### src/rtl/kia_tx_pkg.sv
// Shared register map, status bit positions and FSM encodings for the KIA PS/2 blocks.
// Latency: n/a (declarations only).
// Backpressure: n/a.
package kia_tx_pkg;

  // Register select values on ADR_I
  localparam logic KTSTAT = 1'b0;
  localparam logic KTDATA = 1'b1;

  // KTSTAT bit positions
  localparam int STAT_BUSY = 0;
  localparam int STAT_NAK  = 1;
  localparam int STAT_TMO  = 2;
  localparam int STAT_OVR  = 3;

  // Transmit FSM states; encodings are shared with the receiver side
  typedef enum logic [2:0] {
    S_IDLE    = 3'd0,
    S_INHIBIT = 3'd1,
    S_SEND    = 3'd2,
    S_ACKW    = 3'd3,
    S_RECOV   = 3'd4
  } kt_state_t;

  // PS/2 parity bit: makes the total count of ones across data and parity odd
  function automatic logic odd_parity(input logic [7:0] b);
    return ~^b;
  endfunction

endpackage

### src/rtl/kia_tx_ps2_sync_edge.sv
// Two-flop synchronizer for the PS/2 clock and data pins plus a clock falling-edge pulse.
// Latency: sync outputs lag the pins by 2 cycles; c_fall is high 2 cycles after the pin falls.
// Backpressure: none; free-running sampler.
module ps2_sync_edge (
  input  logic CLK_I,
  input  logic RES_I,
  input  logic c_pin,
  input  logic d_pin,
  output logic c_sync,
  output logic d_sync,
  output logic c_fall
);

  logic [1:0] c_ff;
  logic [1:0] d_ff;
  logic       c_prev;

  // Synchronizer chain; resets to the idle-high line level so reset never fakes a fall
  always_ff @(posedge CLK_I) begin
    if (RES_I) begin
      c_ff   <= 2'b11;
      d_ff   <= 2'b11;
      c_prev <= 1'b1;
    end else begin
      c_ff   <= {c_ff[0], c_pin};
      d_ff   <= {d_ff[0], d_pin};
      c_prev <= c_ff[1];
    end
  end

  assign c_sync = c_ff[1];
  assign d_sync = d_ff[1];
  assign c_fall = c_prev & ~c_ff[1];

endmodule

### src/rtl/kia_tx.sv
// PS/2 host-to-device transmitter with a two-register Wishbone slave (KTSTAT, KTDATA).
// Latency: bus ACK one cycle after CYC&STB; frame starts after INHIBIT_CYCLES of clock inhibit.
// Backpressure: none on the bus; a KTDATA write while busy is dropped and flagged as OVR.
module kia_tx
  import kia_tx_pkg::*;
#(
  parameter int INHIBIT_CYCLES = 5000,
  parameter int TIMEOUT_CYCLES = 750000
) (
  input  logic       CLK_I,
  input  logic       RES_I,
  input  logic       ADR_I,
  input  logic       WE_I,
  input  logic       CYC_I,
  input  logic       STB_I,
  input  logic [7:0] DAT_I,
  output logic       ACK_O,
  output logic [7:0] DAT_O,
  input  logic       C_I,
  input  logic       D_I,
  output logic       C_OE,
  output logic       D_OE
);

  localparam int CNT_W = $clog2(TIMEOUT_CYCLES + 1);
  localparam logic [CNT_W-1:0] INH_LAST = CNT_W'(INHIBIT_CYCLES - 1);
  localparam logic [CNT_W-1:0] TMO_LAST = CNT_W'(TIMEOUT_CYCLES - 1);
  localparam logic [CNT_W-1:0] CNT_MAX  = '1;

  // Bus request captured alongside ACK_O so the access acts in the ACK cycle
  logic       req_adr;
  logic       req_we;
  logic [7:0] req_dat;

  kt_state_t        state;
  logic [CNT_W-1:0] cnt;
  logic [3:0]       bit_cnt;
  logic [7:0]       last_byte;
  logic             parity_q;
  logic             nak;
  logic             tmo;
  logic             ovr;

  logic       c_sync;
  logic       d_sync;
  logic       c_fall;
  logic       busy;
  logic       wr_stat;
  logic       wr_data;
  logic       in_frame;
  logic [8:0] frame;
  logic [7:0] status;

  ps2_sync_edge u_sync (
    .CLK_I  (CLK_I),
    .RES_I  (RES_I),
    .c_pin  (C_I),
    .d_pin  (D_I),
    .c_sync (c_sync),
    .d_sync (d_sync),
    .c_fall (c_fall)
  );

  assign busy     = (state != S_IDLE);
  assign wr_stat  = ACK_O & req_we & (req_adr == KTSTAT);
  assign wr_data  = ACK_O & req_we & (req_adr == KTDATA);
  assign in_frame = (state == S_SEND) || (state == S_ACKW) || (state == S_RECOV);
  assign frame    = {parity_q, last_byte};

  // Single-cycle bus turnaround: acknowledge whatever was strobed last cycle
  always_ff @(posedge CLK_I) begin
    if (RES_I) begin
      ACK_O   <= 1'b0;
      req_adr <= 1'b0;
      req_we  <= 1'b0;
      req_dat <= 8'h00;
    end else begin
      ACK_O   <= CYC_I & STB_I;
      req_adr <= ADR_I;
      req_we  <= WE_I;
      req_dat <= DAT_I;
    end
  end

  // Read mux; data bus is quiet whenever no acknowledge is being given
  always_comb begin
    status            = 8'h00;
    status[STAT_BUSY] = busy;
    status[STAT_NAK]  = nak;
    status[STAT_TMO]  = tmo;
    status[STAT_OVR]  = ovr;
    DAT_O             = 8'h00;
    if (ACK_O) DAT_O = (req_adr == KTDATA) ? last_byte : status;
  end

  // Transmit FSM with registered line enables; flag sets are written after the clear so they win
  always_ff @(posedge CLK_I) begin
    if (RES_I) begin
      state     <= S_IDLE;
      cnt       <= '0;
      bit_cnt   <= 4'd0;
      last_byte <= 8'h00;
      parity_q  <= 1'b0;
      nak       <= 1'b0;
      tmo       <= 1'b0;
      ovr       <= 1'b0;
      C_OE      <= 1'b0;
      D_OE      <= 1'b0;
    end else begin
      if (wr_stat) begin
        nak <= 1'b0;
        tmo <= 1'b0;
        ovr <= 1'b0;
      end

      if (wr_data && busy) ovr <= 1'b1;

      if (in_frame && (cnt == TMO_LAST)) begin
        // Device stopped responding: let go of both lines and give up on the frame
        C_OE  <= 1'b0;
        D_OE  <= 1'b0;
        tmo   <= 1'b1;
        state <= S_IDLE;
      end else begin
        if (in_frame && (cnt != CNT_MAX)) cnt <= cnt + CNT_W'(1);

        case (state)
          S_IDLE: begin
            C_OE <= 1'b0;
            D_OE <= 1'b0;
            if (wr_data) begin
              last_byte <= req_dat;
              parity_q  <= odd_parity(req_dat);
              bit_cnt   <= 4'd0;
              cnt       <= '0;
              C_OE      <= 1'b1;
              state     <= S_INHIBIT;
            end
          end

          S_INHIBIT: begin
            if (cnt == INH_LAST) begin
              // Release the clock with data low: request-to-send / start bit
              C_OE    <= 1'b0;
              D_OE    <= 1'b1;
              cnt     <= '0;
              bit_cnt <= 4'd0;
              state   <= S_SEND;
            end else begin
              cnt <= cnt + CNT_W'(1);
            end
          end

          S_SEND: begin
            if (c_fall) begin
              bit_cnt <= bit_cnt + 4'd1;
              if (bit_cnt == 4'd9) begin
                D_OE  <= 1'b0;
                state <= S_ACKW;
              end else begin
                D_OE <= ~frame[bit_cnt];
              end
            end
          end

          S_ACKW: begin
            if (c_fall) begin
              if (d_sync) nak <= 1'b1;
              state <= S_RECOV;
            end
          end

          S_RECOV: begin
            if (c_sync && d_sync) state <= S_IDLE;
          end

          default: begin
            C_OE  <= 1'b0;
            D_OE  <= 1'b0;
            state <= S_IDLE;
          end
        endcase
      end
    end
  end

endmodule

### config.mk
export PLATFORM = ihp-sg13g2
export DESIGN_NAME = kia_tx
export DESIGN_NICKNAME = d
export VERILOG_FILES = /design/src/rtl/kia_tx_pkg.sv /design/src/rtl/kia_tx_ps2_sync_edge.sv /design/src/rtl/kia_tx.sv
export SDC_FILE = /design/constraint.sdc
export NUM_CORES = 1
export LEC_CHECK = 0
export BUFFER_PORTS_ARGS = -buffer_cell sg13g2_buf_2
export CELL_PAD_IN_SITES_DETAIL_PLACEMENT = 1
export CELL_PAD_IN_SITES_GLOBAL_PLACEMENT = 2
export CORE_MARGIN = 22
export CORE_UTILIZATION = 23
export CTS_BUF_LIST = sg13g2_buf_4
export CTS_CLUSTER_DIAMETER = 60
export DETAILED_ROUTE_END_ITERATION = 12
export GPL_TIMING_DRIVEN = 0
export PLACE_DENSITY = 0.51
export RECOVER_POWER = 25
export SYNTH_ARGS = -nofsm -noshare
export SYNTH_HDL_FRONTEND = slang
export SYNTH_SLANG_ARGS = --single-unit
### constraint.sdc
create_clock -name CLK_I -period 4.02 [get_ports CLK_I]
set_clock_uncertainty 0.1 [all_clocks]
set_input_delay 0.804 -clock CLK_I [delete_from_list [all_inputs] [get_ports CLK_I]]
set_output_delay 0.804 -clock CLK_I [all_outputs]
set_load 0.1 [all_outputs]
; ---- Yosys cells after proc, flatten, opt, wreduce, memory -nomap -nowiden
; Index checks and enable logic that the tools add are counted.
; Widths: inputs -> output; s select.
[classes]
addsub = 2
magnitude_cmp = 1
n_eq_ne = 14
muxes = 34
bitwise_logic = 11
n_reduce_logical = 20
[op_table]
columns = cell, n
row1 = $mux 20, 3
row2 = $pmux 20 s2, 1
row3 = $add 20x1->20 const B, 1
row4 = $eq 20x13->1 const B, 1
row5 = $eq 20x20->1 const B, 1
row6 = $ne 20x20->1 const B, 1
row7 = $mux 3, 6
row8 = $mux 8, 2
row9 = $pmux 3 s5, 1
row10 = $mux 1, 14
row11 = $mux 4, 3
row12 = $pmux 4 s3, 1
row13 = $ne 2x2->1 const B, 4
row14 = $reduce_xnor 8->1, 1
row15 = $eq 3x2->1 const B, 2
row16 = $not 1->1, 6
row17 = $pmux 1 s3, 2
row18 = $reduce_and 3->1, 2
row19 = $reduce_and 6->1, 1
row20 = $reduce_bool 3->1, 2
row21 = $and 1x1->1, 5
row22 = $lt 4x5->1 const B, 1
row23 = $reduce_and 5->1, 1
row24 = $add 4x1->4 const B, 1
row25 = other kinds (12), 19
[word_totals]
reg_bits = 57
input_bits = 16
output_inout_bits = 11
word_cells = 99

; ---- Logic depth before layout (Yosys ltp)
; Gate-level depths: netlist of the first run.
[logic_depth]
word_depth = 7
ltp_mapped = 9
depth_no_buf = 6

; ---- Modules after synthesis
; From an unflattened synthesis of the first run, not the netlist that was laid out.
[hier_totals]
hier_cells = 349
hier_area_um2 = 5644.3
[modules_own_cells]
columns = module, n_inst, cells_per_inst, area_per_inst_um2, seq_area_each_um2
row1 = kia_tx, 1, 337, 5337.7, 2547.4
row2 = ps2_sync_edge, 1, 12, 306.6, 244.9

; ---- Least setup slack after synthesis of the first run
; No wires, ideal clock.
[synth_timing]
kind = register to output
from = register ACK_O
to = output DAT_O[4]
arrival_time_ns = 1.064
t_required_ns = 3.116
slack_ns = 2.052
path_stages_with_launch = 3
path_cell_list = dfrbpq_1 and2_1 and2_1
[synth_via]
elab_chain_cells = 1
[synth_rtl]
columns = item, line
row1 = "start, declared", kia_tx.sv:17  ; output logic ACK_O,
row2 = "start signal, assigned", kia_tx.sv:78  ; ACK_O <= CYC_I & STB_I;
row3 = $mux 8, kia_tx.sv:93  ; if (ACK_O) DAT_O = (req_adr == KTDATA) ? last_byte : status;
row4 = "end, declared", kia_tx.sv:18  ; output logic [7:0] DAT_O,
; Every way passes these cells.

; ---- Worst setup path after layout of the first run
[layout_timing]
from = register state[1]
to = output DAT_O[0]
[layout_via]
elab_chain_cells = 3
[layout_rtl]
columns = item, line
row1 = "start, declared", kia_tx.sv:35  ; kt_state_t state;
row2 = "start signal, assigned", kia_tx.sv:99  ; state <= S_IDLE;
row3 = "start signal, assigned", kia_tx.sv:123  ; state <= S_IDLE;
row4 = "start signal, assigned", kia_tx.sv:137  ; state <= S_INHIBIT;
row5 = $reduce_bool 3->1, kia_tx.sv:64  ; assign busy = (state != S_IDLE);
row6 = $mux 8 (2 in a row), kia_tx.sv:93
; Every way passes these cells.

==> results of run 1 <==
==> synthesized netlist by cell type (all sizes together) <==
library cell	count	area, µm²
or3	2	25.40
nand2	46	337.5
nor2	24	177.8
mux2	6	108.9
or4	1	14.52
nor4	10	141.5
mux4	2	76.20
nand4	13	141.5
a21oi	31	281.2
tiehi	1	7.258
a21o	2	25.40
xor2	1	14.52
inv	20	108.9
a22oi	4	43.39
or2	6	56.25
and4	7	101.6
o21ai	33	299.4
nand2b	3	27.22
a221oi	4	58.06
and2	19	172.4
nor3	14	134.3
buf	17	163.3
xnor2	11	159.7
nor2b	15	143.3
nand3	15	136.1
nand3b	2	25.40
and3	8	101.6
dfrbpq	57	2792
==> sequential cells by signal, summed over array words and instances (netlist names), 2 cells and up <==
| register | flops |
|---|---|
| cnt | 20 |
| last_byte | 8 |
| req_dat | 8 |
| bit_cnt | 4 |
| state | 3 |
| u_sync.c_ff | 2 |
| u_sync.d_ff | 2 |
==> routing by layer <==
metal,up-vias,share of wire
Metal4,0,0.0075
Metal3,20,0.48
Metal1,1528,-
Metal5,-,0
Metal2,1272,0.51
==> kinds of logic after synthesis <==
family                    Yosys count  share of synthesized area
muxes                               8                    0.03150
xor gates and xnor gates           12                    0.02965
AOI/OAI and AO/OA                  74                     0.1204
other                               1                   0.001235
and+or+nand+nor                   185                     0.2956
DFF                                57                     0.4753
buffers and inverters              37                    0.04633
==> path summary, 6_finish.rpt <==
check                                               start                   endpoint  slack [ps]  cells after the start
worst min-delay path            u_sync.c_ff[0]$_SDFF_PP1_  u_sync.c_ff[1]$_SDFF_PP1_         190                      1
worst min register to register  u_sync.c_ff[0]$_SDFF_PP1_  u_sync.c_ff[1]$_SDFF_PP1_         190                      1
worst max register to register        cnt[7]$_SDFFE_PP0N_        cnt[8]$_SDFFE_PP0N_        2020                      8
worst max-delay path                state[1]$_SDFFE_PP0P_                   DAT_O[0]        1810                      4
==> power by group through the flow <==
stage,Clock [mW],Combinational (mW),Sequential (mW)
floorplan,0,0.186,0.818
global placement,0,0.281,0.812
detailed placement,0,0.284,0.813
CTS,0.333,0.284,0.803
global route,0.360,0.311,0.805
finish,0.317,0.279,0.803
==> area by class of cell <==
class / count / area [µm²]
Buffer: 17 / 161.5
Clock buffer: 17 / 246.8
Clock inverter: 7 / 38.10
Fill cell: 1905 / 18420
Inverter: 20 / 108.9
Multi-Input combinational cell: 279 / 2792
Sequential cell: 57 / 2792
Tie cell: 57 / 413.7
Timing Repair Buffer: 39 / 324.8
==> metrics.md, run 1 <==
| Metric | Value |
|---|---|
| Iter 0 DRT Violations | `85` |
| GRT busiest layer | `Metal2` |
| Worst path slowest cell | `nor3_1` |
| CTS root buffer | `buf_4` |
| TritonCTS buffer count | `17` |
| Die W | `about 200 µm` |
| Pin count of the biggest net entering global routing | `17` |
| Drt pass-1 iters | `4` |
| CP required | `about 3100 ps` |
| Crit path DAT | `about 1300 ps` |
| Sw Share | `0.2538` |
| Resize count post-CTS | `0` |
| Clock power frac | `0.227` |
| Metal2 WL | `7298 µm` |
| Cell Area, Placed | `approximately 6600 µm²` |
| Peak supply drop | `3.414 mV` |
| CP Class | `flop to output port` |
| Slack of the critical path | `around 1800 ps` |
| Metal2 usage | `0.1101` |
| Cts-stage hold buffer count | `0` |
| Psw | `between 300 and 400 µW` |
| Share of cells above drive strength 1 | `0.1156` |
| Startpoint types | `flop` |
| Fin Hold WS | `187.9 ps` |
| Max-fanout violation count | `1` |
| Routed wl Metal4 | `about 110 µm` |
| Critical-path cell list | `nor3_1 > o21ai_1 > and2_1 > buf_2` |
| WP buf/inv | `1` |
| WL/cell | `roughly 29 µm` |
| DP HPWL | `11100 µm` |
| # H-tree levels | `4` |
| Setup TNS | `0 ps` |
| Die Y | `between 200 and 250 µm` |
| DR vias/cell | `~5.7` |
| Global-route wire length before repair | `roughly 22000 µm` |
| Metal3 routed WL | `a little under 7000 µm` |
| Tapcells | `0` |
| Area growth syn-to-layout | `17.08%` |
| Core area | `~25000 µm²` |
| Post-CTS Setup Inserts | `0` |
| Crit-path leading delay family | `simple AND/OR/NAND/NOR gates` |
| Routed WL | `about 14000 µm` |
| Critical Path End Type | `output port` |
| Pwr Density | `roughly 200 nW/µm²` |
| Endpoints failing hold | `0` |
| Commonest cells after routing, fill and taps aside | `dfrbpq_1, tiehi, nand2_1` |
| Post-Syn Instances | `between 300 and 400` |
| Seq cells post-synth | `57` |
| Metal4 global-route usage | `0` |
| Post-route DRC | `0` |
| Cell total after placement | `~470` |
| Initial antenna violation count | `0` |
| Netlist Area Pre-Place | `roughly 5900 µm²` |
| Die area | `between 40000 and 50000 µm²` |
| Initial core utilization | `0.2322` |
| Syn. warnings | `1` |
| Row cnt | `42` |
| GRT Util Overall | `0.04809` |
| Grt total ovfl | `0` |
| Routed vias | `2820` |
| Slew Limit Fails | `0` |
| Max_slew headroom | `0.8308` |
| Post-DRT Antenna Nets | `0` |
| Final net count | `approximately 500` |
| Ports | `27` |
| Hold crit path type | `flop to flop` |
| RSZ-0062 raised after global routing | `false` |
| Num Clock Sinks | `57` |
| FMAX | `approximately 450 MHz` |
| Tmin final | `~2200 ps` |
| Layout Cells excl Fill | `493` |
| Final core occ | `0.2719` |
| Status | `finished with violations` |
| Clock slew at reported path FFs | `roughly 40 ps` |
| Vias in the first global route | `roughly 3100` |
| Seq pwr share | `0.574` |
| Finished Cell Area | `~6900 µm²` |
| RD Place Congestion | `about 0.48` |
| CTS tree | `built` |
| Slowest stage delay, CP | `~350 ps` |
| Design Power | `around 1.4 mW` |
| Logic gate share of total power | `0.199` |
| Leak | `about 1100 nW` |
| Distinct cells, synth | `38` |
| Failing checks | `fanout limit` |
| Final setup vio count | `0` |
| Period Utilization, post-route | `0.5507` |
| Internal power | `about 1.0 mW` |
| Worst-margin pin slew | `between 400 and 500 ps` |
| Worst-Skew Late Latency | `just under 300 ps` |
| Sequential fraction of the synthesis area | `0.4753` |
| Max-cap violations | `0` |
| IO Port Bufs | `25` |
| Worst slack, placed | `about 1700 ps` |
| Critical Path Fanout Max | `7` |
| GR Util Metal3 | `0.08471` |
| Synth Area per Inst | `~16 µm²` |
| CTS Buffer Depth | `2` |
| N_diodes | `0` |
Power figures use the tool's default switching activity.
==> inputs of run 2 (changes only) <==
Clock period 4.02 ns to 2.15 ns, I/O delays scaled along.
==> run 2 against run 1 <==
Net effect: the flow still finishes with violations (fanout limit); global-route usage unchanged; die area stayed put; hold slack unchanged; register-to-register slack got worse by 1800 ps; non-clock buffer count unchanged; flip-flop and latch count unchanged; sequential share of layout area unchanged; combinational power up 87%; design area did not move; utilization stayed put; critical endpoint is now cnt[8]$_SDFFE_PP0N_; largest power group unchanged; highest routed layer unchanged.
==> metrics.md, run 2 (synthesis results as in run 1) <==
| Metric | Value |
|---|---|
| # H-tree levels | `4` |
| Top sig layer | `Metal4` |
| Row cnt | `between 40 and 50` |
| Routed WL | `roughly 14000 µm` |
| WP buf/inv | `2` |
| Initial core utilization | `0.2322` |
| Max_slew headroom | `0.8288` |
| Post-CTS Setup Inserts | `0` |
| Peak supply drop | `5.636 mV` |
| Pwr Density | `380.1 nW/µm²` |
| Max-fanout violation count | `1` |
| Critical Path Fanout Max | `8` |
| Pin count of the biggest net entering global routing | `17` |
| Top flop regs | `cnt (20), last_byte (8), req_dat (8)` |
| Cell Area, Placed | `about 6600 µm²` |
| Critical-path cell list | `nand2_1 > nor4_1 > and4_1 > buf_2 > or3_1 > buf_2 > nand2_2 > o21ai_1` |
| Tapcells | `0` |
| Clock power frac | `0.226` |
| Routed vias | `between 2000 and 3000` |
| RSZ-0062 raised after global routing | `false` |
| Post-DRT Antenna Nets | `0` |
| Initial antenna violation count | `0` |
| Final net count | `504` |
| WL/cell | `~29 µm` |
| Global-route wire length before repair | `21620 µm` |
| HP Start | `u_sync.c_ff[0]$_SDFF_PP1_` |
| Sw Share | `0.2540` |
| Final setup vio count | `0` |
| Tmin final | `~1900 ps` |
| IO Port Bufs | `25` |
| DP HPWL | `11100 µm` |
| Vias in the first global route | `~3100` |
| CTS Buffer Depth | `2` |
| Worst slack, placed | `around 210 ps` |
| CTS tree | `built` |
| Status | `finished with violations` |
| Worst setup path startpoint | `cnt[7]$_SDFFE_PP0N_` |
| Die area | `around 42000 µm²` |
| CTS root buffer | `buf_4` |
| Startpoint types | `flop` |
| N_diodes | `0` |
| Area growth syn-to-layout | `17.08%` |
| Worst path slowest cell | `nor4_1` |
| Drt pass-1 iters | `4` |
| FMAX | `roughly 520 MHz` |
| Grt total ovfl | `0` |
| Worst-Skew Late Latency | `a little under 300 ps` |
| Most used cell, CP | `buf_2` |
| Slowest stage delay, CP | `about 350 ps` |
| Worst r2r src | `cnt[7]$_SDFFE_PP0N_` |
| Psw | `about 660 µW` |
| Die Y | `around 200 µm` |
| Internal power | `around 1.9 mW` |
| Metal2 WL | `approximately 7300 µm` |
| Crit-path leading delay family | `simple AND/OR/NAND/NOR gates` |
| CP Class | `flop to flop` |
| Post-route DRC | `0` |
| Resize count post-CTS | `0` |
| Crit path DAT | `between 1500 and 2000 ps` |
| Critical Path End Type | `flop` |
| Share of cells above drive strength 1 | `0.1156` |
| Finished Cell Area | `between 6000 and 7000 µm²` |
| Hold crit path type | `flop to flop` |
| Seq pwr share | `0.574` |
| Flop2flop setup slack | `about 230 ps` |
| Die W | `203.8 µm` |
| Largest register FFs | `20` |
| Failing checks | `fanout limit` |
| Slew Limit Fails | `0` |
| Period Utilization, post-route | `0.8924` |
| Biggest register | `cnt` |
| CP required | `roughly 2200 ps` |
| Metal3 routed WL | `roughly 6800 µm` |
| RD Place Congestion | `a little under 0.5` |
| Logic gate share of total power | `0.199` |
| Endpoints failing hold | `0` |
| Worst-margin pin slew | `429.3 ps` |
| Leak | `1127 nW` |
| Commonest cells after routing, fill and taps aside | `dfrbpq_1, tiehi, nand2_1` |
| Iter 0 DRT Violations | `91` |
| DR vias/cell | `around 5.7` |
| Setup TNS | `0 ps` |
| Slack of the critical path | `about 230 ps` |
| TritonCTS buffer count | `17` |
| Clock slew at reported path FFs | `40 ps` |
| Ports | `27` |
| Num Clock Sinks | `57` |
| GRT Util Overall | `0.04809` |
| Max-cap violations | `0` |
| Core area | `25300 µm²` |
| Cts-stage hold buffer count | `0` |
| Routed wl Metal4 | `~100 µm` |
[run 2: cell counts in the layout (fill, tap and decap cells not counted)]
Identical to the previous run, type by type.
[run 2: worst reg2reg max path: cells and delay by family (launching register included)]
family	cells	stage delay, ps
DFF	1	240
buffers and inverters	2	300
and+or+nand+nor	5	1010
AOI/OAI and AO/OA	1	130
[run 2: final timing paths]
check,cells past startpoint,endpoint
min reg2reg,1,u_sync.c_ff[1]$_SDFF_PP1_
min,1,u_sync.c_ff[1]$_SDFF_PP1_
max,8,cnt[8]$_SDFFE_PP0N_
max reg2reg,8,cnt[8]$_SDFFE_PP0N_
[run 2: per-layer routing]
metal,GRT usage,up-vias
Metal3,0.08471,21
Metal5,0,-
Metal4,0,0
Metal1,-,1527
Metal2,0.1101,1270
[run 2: cell type report]
cell class | instances | area [µm²]
buffer | 17 | 163.3
clock buffer | 17 | 246.8
clock inverter | 7 | 38.10
fill | 1903 | 18420
inverter | 20 | 108.9
multi-input combinational | 279 | 2792
sequential | 57 | 2792
tie | 57 | 413.7
timing repair buffer | 39 | 323.0
[run 2: through the flow]
| stage | hold WS (ps) | instances | total power, mW | utilization |
|---|---|---|---|---|
| floorplan | 166.5 | 430 | 1.878 | - |
| global placement | 170.8 | 455 | 2.043 | 0.2572 |
| detailed placement | 170.3 | 469 | 2.050 | 0.2613 |
| CTS | 163.7 | 493 | 2.656 | 0.2725 |
| global route | 135.3 | 493 | 2.761 | 0.2719 |
| finish | 187.9 | 493 | 2.614 | 0.2719 |
[run 2: power by group through the flow]
stage | sequential (mW) | combinational (mW) | clock [mW]
CTS | 1.50 | 0.531 | 0.623
global placement | 1.52 | 0.525 | 0
detailed placement | 1.52 | 0.530 | 0
finish | 1.50 | 0.521 | 0.592
floorplan | 1.53 | 0.348 | 0
global route | 1.50 | 0.582 | 0.674
